==> config.mk <==
export PLATFORM = asap7
export DESIGN_NAME = program_loader_flat
export DESIGN_NICKNAME = d
export VERILOG_FILES = /design/src/rtl/program_loader_if.sv /design/src/rtl/program_loader.sv /design/src/flat_wrapper.sv
export SDC_FILE = /design/constraint.sdc
export NUM_CORES = 1
export LEC_CHECK = 0
export BUFFER_PORTS_ARGS = -buffer_cell BUFx2_ASAP7_75t_R
export CAP_MARGIN = 0
export CELL_PAD_IN_SITES_DETAIL_PLACEMENT = 1
export CELL_PAD_IN_SITES_GLOBAL_PLACEMENT = 1
export CORE_UTILIZATION = 47
export CORNER = WC
export CTS_CLUSTER_SIZE = 40
export DETAILED_ROUTE_END_ITERATION = 6
export GPL_ROUTABILITY_DRIVEN = 1
export PLACE_DENSITY = 0.91
export SLEW_MARGIN = 20
export SYNTH_ARGS = -nofsm -noshare
export SYNTH_HDL_FRONTEND = slang
export SYNTH_SLANG_ARGS = --single-unit
==> constraint.sdc <==
# times in ps, capacitances in fF
create_clock -name clk -period 1365 [get_ports clk]
set_input_delay 136.5 -clock clk [delete_from_list [all_inputs] [get_ports clk]]
set_output_delay 136.5 -clock clk [all_outputs]
set_load 0.5 [all_outputs]
==> src/rtl/program_loader_if.sv <==
// Byte-stream handshake between a load source and the program loader.
// The source drives byte_valid/byte_data; the loader answers with byte_ready.
interface program_loader_if;
   logic       byte_valid;
   logic [7:0] byte_data;
   logic       byte_ready;

   modport master (
      output byte_valid,
      output byte_data,
      input  byte_ready
   );

   modport slave (
      input  byte_valid,
      input  byte_data,
      output byte_ready
   );
endinterface

==> src/rtl/program_loader.sv <==
// Streams a length-prefixed program image into instruction memory
// while holding the CPU in reset until the load completes.
module program_loader #(
   parameter int MAX_WORDS = 32768
) (
   input  logic               clk,
   input  logic               reset,
   input  logic               start,
   program_loader_if.slave    bs,
   output logic               rom_we,
   output logic [14:0]        rom_adr,
   output logic [15:0]        rom_data,
   output logic               cpu_hold,
   output logic               busy,
   output logic               done,
   output logic               err,
   output logic [15:0]        word_count
);

   typedef enum logic [2:0] {
      IDLE,
      LEN_HI,
      LEN_LO,
      DAT_HI,
      DAT_LO,
      WRITE,
      DONE,
      ERR
   } state_t;

   localparam logic [16:0] MAX_N = 17'(MAX_WORDS);

   state_t      state;
   state_t      state_nx;
   logic [7:0]  hi_q;
   logic        xfer;
   logic [15:0] n_rx;
   logic [15:0] wr_next;

   assign xfer    = bs.byte_valid & bs.byte_ready;
   assign n_rx    = {hi_q, bs.byte_data};
   assign wr_next = {1'b0, rom_adr} + 16'd1;

   always_ff @(posedge clk) begin
      if (reset) state <= IDLE;
      else       state <= state_nx;
   end

   always_comb begin
      state_nx      = state;
      bs.byte_ready = 1'b0;
      rom_we        = 1'b0;
      busy          = 1'b0;
      done          = 1'b0;
      err           = 1'b0;
      cpu_hold      = 1'b1;
      unique case (state)
         IDLE: begin
            if (start) state_nx = LEN_HI;
         end
         LEN_HI: begin
            busy          = 1'b1;
            bs.byte_ready = 1'b1;
            if (xfer) state_nx = LEN_LO;
         end
         LEN_LO: begin
            busy          = 1'b1;
            bs.byte_ready = 1'b1;
            if (xfer) begin
               if (n_rx == 16'd0)             state_nx = DONE;
               else if ({1'b0, n_rx} > MAX_N) state_nx = ERR;
               else                           state_nx = DAT_HI;
            end
         end
         DAT_HI: begin
            busy          = 1'b1;
            bs.byte_ready = 1'b1;
            if (xfer) state_nx = DAT_LO;
         end
         DAT_LO: begin
            busy          = 1'b1;
            bs.byte_ready = 1'b1;
            if (xfer) state_nx = WRITE;
         end
         WRITE: begin
            busy   = 1'b1;
            rom_we = 1'b1;
            if (wr_next < word_count) state_nx = DAT_HI;
            else                      state_nx = DONE;
         end
         DONE: begin
            done     = 1'b1;
            cpu_hold = 1'b0;
            if (start) state_nx = LEN_HI;
         end
         ERR: begin
            err = 1'b1;
            if (start) state_nx = LEN_HI;
         end
         default: state_nx = IDLE;
      endcase
   end

   // hi_q holds the count high byte first, then each data high byte
   always_ff @(posedge clk) begin
      if (reset) begin
         rom_adr    <= '0;
         rom_data   <= '0;
         word_count <= '0;
         hi_q       <= '0;
      end else begin
         unique case (state)
            IDLE, DONE, ERR: begin
               if (start) begin
                  rom_adr    <= '0;
                  word_count <= '0;
               end
            end
            LEN_HI: if (xfer) hi_q <= bs.byte_data;
            LEN_LO: if (xfer) word_count <= n_rx;
            DAT_HI: if (xfer) hi_q <= bs.byte_data;
            DAT_LO: if (xfer) rom_data <= n_rx;
            WRITE:  rom_adr <= rom_adr + 15'd1;
            default: ;
         endcase
      end
   end

endmodule
==> src/flat_wrapper.sv <==
// flat-port wrapper written by rule: the top's interface ports become plain ports
module program_loader_flat 
#(
   parameter int MAX_WORDS = 32768
)
  (clk, reset, start, rom_we, rom_adr, rom_data, cpu_hold, busy, done, err, word_count, bs_byte_valid, bs_byte_data, bs_byte_ready);
  program_loader_if bs_i ();
  input  logic clk;
  input  logic reset;
  input  logic start;
  output logic rom_we;
  output logic [14:0] rom_adr;
  output logic [15:0] rom_data;
  output logic cpu_hold;
  output logic busy;
  output logic done;
  output logic err;
  output logic [15:0] word_count;
  input wire logic [$bits(bs_i.byte_valid)-1:0] bs_byte_valid;
  input wire logic [$bits(bs_i.byte_data)-1:0] bs_byte_data;
  output wire logic [$bits(bs_i.byte_ready)-1:0] bs_byte_ready;
  assign bs_i.byte_valid = bs_byte_valid;
  assign bs_i.byte_data = bs_byte_data;
  assign bs_byte_ready = bs_i.byte_ready;
  program_loader #(.MAX_WORDS(MAX_WORDS)) u_core (.clk(clk), .reset(reset), .start(start), .bs(bs_i), .rom_we(rom_we), .rom_adr(rom_adr), .rom_data(rom_data), .cpu_hold(cpu_hold), .busy(busy), .done(done), .err(err), .word_count(word_count));
endmodule
Word-level counts from Yosys, hierarchy flattened
Cells that the tools add are included.
Widths: inputs -> output; s select.

storage, ports and cells
  flip-flop bits (word level) = 58
  input bits = 12
  output and inout bits = 53
  word-level logic and storage cells = 55

operators by class
  add/sub/neg operators = 2
  $lt $le $gt $ge = 2
  equal/unequal tests = 12
  muxes and demuxes = 20
  bitwise logic cells = 1
  reduce and logical (&&, ||, !) cells = 13

operator list
  operator               count
  $mux 16                2
  $pmux 16 s2            1
  $pmux 15 s2            1
  $mux 3                 8
  $pmux 3 s6             1
  $add 15x1->16 const B  1
  $gt 16x16->1 const B   1
  $logic_not 16->1       1
  $lt 16x16->1           1
  $add 15x1->15 const B  1
  $mux 15                1
  $eq 3x3->1 const B     4
  $ne 2x1->1 const B     5
  $eq 3x2->1 const B     2
  $mux 1                 6
  $reduce_and 2->1       3
  $reduce_and 5->1       1
  $reduce_or 5->1        1
  $reduce_bool 2->1      2
  $reduce_or 4->1        1
  $eq 3x1->1 const B     1
  $logic_not 3->1        1
  $reduce_and 3->1       1
  $reduce_or 3->1        1
  other kinds (2)        2

Logic depth before layout (Yosys ltp)
  depth after elaboration = 6
  mapped depth = 11
  depth with buffers taken out = 9

Worst setup path after synthesis
No wires, ideal clock.

  path kind = input-to-reg
  start = in bs_byte_data[3]
  end = reg u_core.state[2]
  library setup time = 9.2 ps
  arrival time = 553.7 ps
  data required time = 1355.8 ps
  path slack = 802.1 ps
  stages = 8
  buffers on the path = 0
  path through = OR4x1 > OR5x1 > OR5x1 > XNOR2x1 > OA211x2 > OR3x1 > OA211x2 > OA21x2

on the way
  longest elaborated chain between the ends = 5
  elaborated cells on any way between the ends = 6
  classes of those cells = order compare: 1; mux: 4; reduce/logical: 1

ends and longest elaborated chain
  what                    line                  RTL
  start: declaration      flat_wrapper.sv:20    input wire logic [$bits(bs_i.byte_data)-1:0] bs_byte_data;
  $gt 16x16->1            program_loader.sv:71  else if ({1'b0, n_rx} > MAX_N) state_nx = ERR;
  $mux 3                  program_loader.sv:71
  $mux 3 (*)              program_loader.sv:70  if (n_rx == 16'd0) state_nx = DONE;
  $mux 3 (*)              program_loader.sv:69  if (xfer) begin
  $pmux 3 s6 (*)          program_loader.sv:57  unique case (state)
  end signal: assignment  program_loader.sv:46  else state <= state_nx;
  end: declaration        program_loader.sv:33  state_t state;

Mark *: on every way between the ends. The rest lies on a longest branch, timed or not. The select of a mux whose other input is x is not followed.
A chain may end at the register's enable or synchronous reset.

Worst setup path in the final report
  start = reg u_core.state[1]
  end = out rom_we

on the way
  longest elaborated chain between the ends = 2

ends and longest elaborated chain
  what              line                  RTL
  $eq 3x3->1        program_loader.sv:57
  $mux 1            program_loader.sv:57
  end: declaration  flat_wrapper.sv:11    output logic rom_we;

No other way between the ends.

==> flow_summary.toml <==
[status]
run_status = "completed"

[cts]
cts-buffers-inserted = 9
post_cts.resized_instances = 0
clock_pin_slew_worst_setup_and_hold_paths_ps = 51
cts_hold_repair.buffers = 0
clock_tree.root_cell = "BUFx2_ASAP7_75t_R"
clock_path_buffers = 2
clkLatencyLatePin_ps = 94
cts_sinks = 58
tritoncts = "built"
cts_htree_levels = 3
postCtsSetupRepairBufs = 0

[placed_design]
portBuffers = 64
place_hpwl_um = 836.8
place_congestion = 0.5172
dpl_worst_slack_ps = 747.7
dp_cells = 530
dp_area_sq_um = 53.87

[detailed_routing]
drt-pass1-iter-count = 4
drc = 0
routed_wire_length_per_instance_um = 2.018
routed-via-count = 3808
length_of_routed_wiring_on_m2_um = 407
sum_of_m3_wire_segment_lengths_after_detailed_routing_um = 556
detailroute.wirelength.m4_um = 103
antenna_violation_net_count_after_detailed_routing = 0
drt_first_iter_violations = 56
viasPerCell = 6.974
totalWireLength_um = 1102

[logic_synthesis]
synth-seq-cells = 58
synth_top_area_share = 0.3361
synth.lib_cells_used.distinct = 31
synth_cells = 434
synth_top_cells_by_area = "DFFHQNx1_ASAP7_75t_R, OA211x2_ASAP7_75t_R, BUFx2_ASAP7_75t_R"
share_of_synthesized_registers_carrying_an_async_set_or_reset = 0
most_frequent_cell_after_synthesis = "INVx1_ASAP7_75t_R"
synth_flop_cell = "DFFHQNx1_ASAP7_75t_R"
synthesized_area_divided_by_synthesized_cell_count_sq_um = 0.1159
synth_top_area_cell = "DFFHQNx1_ASAP7_75t_R"
synth.cells.most_frequent = "INVx1_ASAP7_75t_R, DFFHQNx1_ASAP7_75t_R, BUFx2_ASAP7_75t_R"
synth-warning-count = 1
postSynthNetCount = 446
netlist_area_sq_um = 50.32
seq_area_frac_synth = 0.3361

[worst_setup_path]
setup.worst_path.start_class = "register"
critical-path-top-cell-by-count = "INVx1_ASAP7_75t_R"
critical_path_arrival_ps = 592
crit_path_buf_inv_count = 3
timing.critical_path.max_delay_family = "buffers and inverters"
critical_path.max_fanout = 15
timing.critical_path.cells = "INVx1, OR3x1, INVx1, BUFx2"
end_kind = "primary output"
timing.critical_path.required_ps = 1229
crit_path_max_incr_delay_ps = 137
timing.critical_path.slowest_stage_cell = "INVx1_ASAP7_75t_R"
path_class = "reg -> out"

[timing]
clock_skew_ps = 9.316
finalHoldViolCount = 0
totalNegativeSetupSlack_ps = 0
timing.final.crit_period_ps = 728.1
hold-worst-slack_ps = 88.19
rsz0062_at_grt = "false"
drv_slew = 0
worst-slew-pin-transition_ps = 234.7
slew_headroom = 0.2667
tcrit_tclk_final = 0.5334
final_setup_violation_count = 0
max_clock_freq_mhz = 1373
final_critical_path_setup_slack_ps = 636.9

[grt]
via_count_of_the_first_global_routing_pass = 3626
grt_pass1_wl_um = 1742
grt.overflow.total = 0
largest_net_degree_at_the_start_of_global_routing = 50
groute.usage.overall = 0.08904

[power]
power_density_mw_per_mm2 = 2380
finalPower_mw = 0.1323
total_leakage_power_nw = 810.2
vdd_drop_max_uv = 813.6

[finish]
layoutNonFillerInstCount = 546
fraction_of_final_layout_cells_with_drive_strength_greater_than_1 = 0.4255
finish.net_count = 477
insertedDiodeCount = 0
post-route-cell-area_sq_um = 55.61
area_growth_syn_to_layout_pct = 10.52
postLayoutCoreUtil = 0.5255

[run]
maxCapViolCount = 0

[die]
ios = 65
chipWidth_um = 12.35
floorplan.rows = 38
design.die.area_sq_um = 152.4
initial_core_util = 0.4755
die-height_um = 12.35
core_area_sq_um = 105.8

[min_path]
worst_hold_path_type = "in -> reg"
[worst paths after layout]
kind,start,end,slack (ps),cells past startpoint
hold reg to reg,u_core.rom_adr[4]$_SDFFE_PP0P_,u_core.rom_adr[4]$_SDFFE_PP0P_,115,2
setup reg to reg,u_core.rom_adr[0]$_SDFFE_PP0P_,u_core.state[2]$_SDFFE_PP0P_,769,9
setup / recovery,u_core.state[1]$_SDFFE_PP0P_,rom_we,637,4
hold / removal,reset,u_core.rom_adr[10]$_SDFFE_PP0P_,88,2
[registers in the layout, indices dropped and copies added, names as in the netlist]
register	flops
u_core.word_count	16
u_core.rom_adr	15
u_core.hi_q	8
u_core.rom_data	16
u_core.state	3
[cell type report]
class                   count  area [sq um]
clock buffers              14         1.589
inverters                  66         2.901
clock inverters             2        0.1458
multi-input cells         265         27.10
repair buffers             65         4.739
flip-flops and latches     58         16.91
well taps                  76         2.216
fillers                   787         50.21
[where the power goes]
| group | leakage (nW) | internal (mW) | switching, mW |
|---|---|---|---|
| registers | 148 | 0.0475 | 0.00506 |
| clock network | 29.5 | 0.0163 | 0.0150 |
| logic | 632 | 0.0223 | 0.0254 |
| total | 810 | 0.0861 | 0.0455 |
[routing by layer]
| metal | vias up | global-route usage | share of wire |
|---|---|---|---|
| M3 | 200 | 0.1897 | 0.50 |
| M2 | 2075 | 0.1866 | 0.37 |
| M1 | 1492 | - | - |
| M5 | 0 | 0.02545 | 0.032 |
| M4 | 41 | 0.03016 | 0.093 |
| M7 | - | 0 | 0 |
| M6 | 0 | 0 | 0 |
[cells in the final DEF (no fill, tap or decap), types with 2 or more instances in the layout]
| cell | instances |
|---|---|
| AND3x1_ASAP7_75t_R | 29 |
| OA211x2_ASAP7_75t_R | 35 |
| OR3x1_ASAP7_75t_R | 15 |
| OR5x1_ASAP7_75t_R | 3 |
| INVx1_ASAP7_75t_R | 65 |
| OR4x2_ASAP7_75t_R | 2 |
| BUFx10_ASAP7_75t_R | 4 |
| NAND2x1_ASAP7_75t_R | 33 |
| AOI22x1_ASAP7_75t_R | 3 |
| NOR2x1_ASAP7_75t_R | 12 |
| AO22x1_ASAP7_75t_R | 3 |
| AO32x1_ASAP7_75t_R | 4 |
| AOI21x1_ASAP7_75t_R | 9 |
| XNOR2x2_ASAP7_75t_R | 12 |
| AND2x2_ASAP7_75t_R | 24 |
| AO21x1_ASAP7_75t_R | 25 |
| OA21x2_ASAP7_75t_R | 26 |
| INVx3_ASAP7_75t_R | 2 |
| OR2x2_ASAP7_75t_R | 14 |
| OAI21x1_ASAP7_75t_R | 2 |
| DFFHQNx1_ASAP7_75t_R | 58 |
| BUFx2_ASAP7_75t_R | 74 |
| OR4x1_ASAP7_75t_R | 6 |
| AO221x1_ASAP7_75t_R | 2 |
[cells by family (layout without fill, tap and decap cells)]
group / count (synthesis) / count (layout) / synth area share
simple gates: 139 / 139 / 0.2504
compound gates: 111 / 111 / 0.2408
buf+inv: 111 / 147 / 0.1252
flops: 58 / 58 / 0.3361
xor+xnor: 14 / 14 / 0.04491
fa+ha+maj: 1 / 1 / 0.002608
No activity file was read; power rests on OpenSTA's default activity.
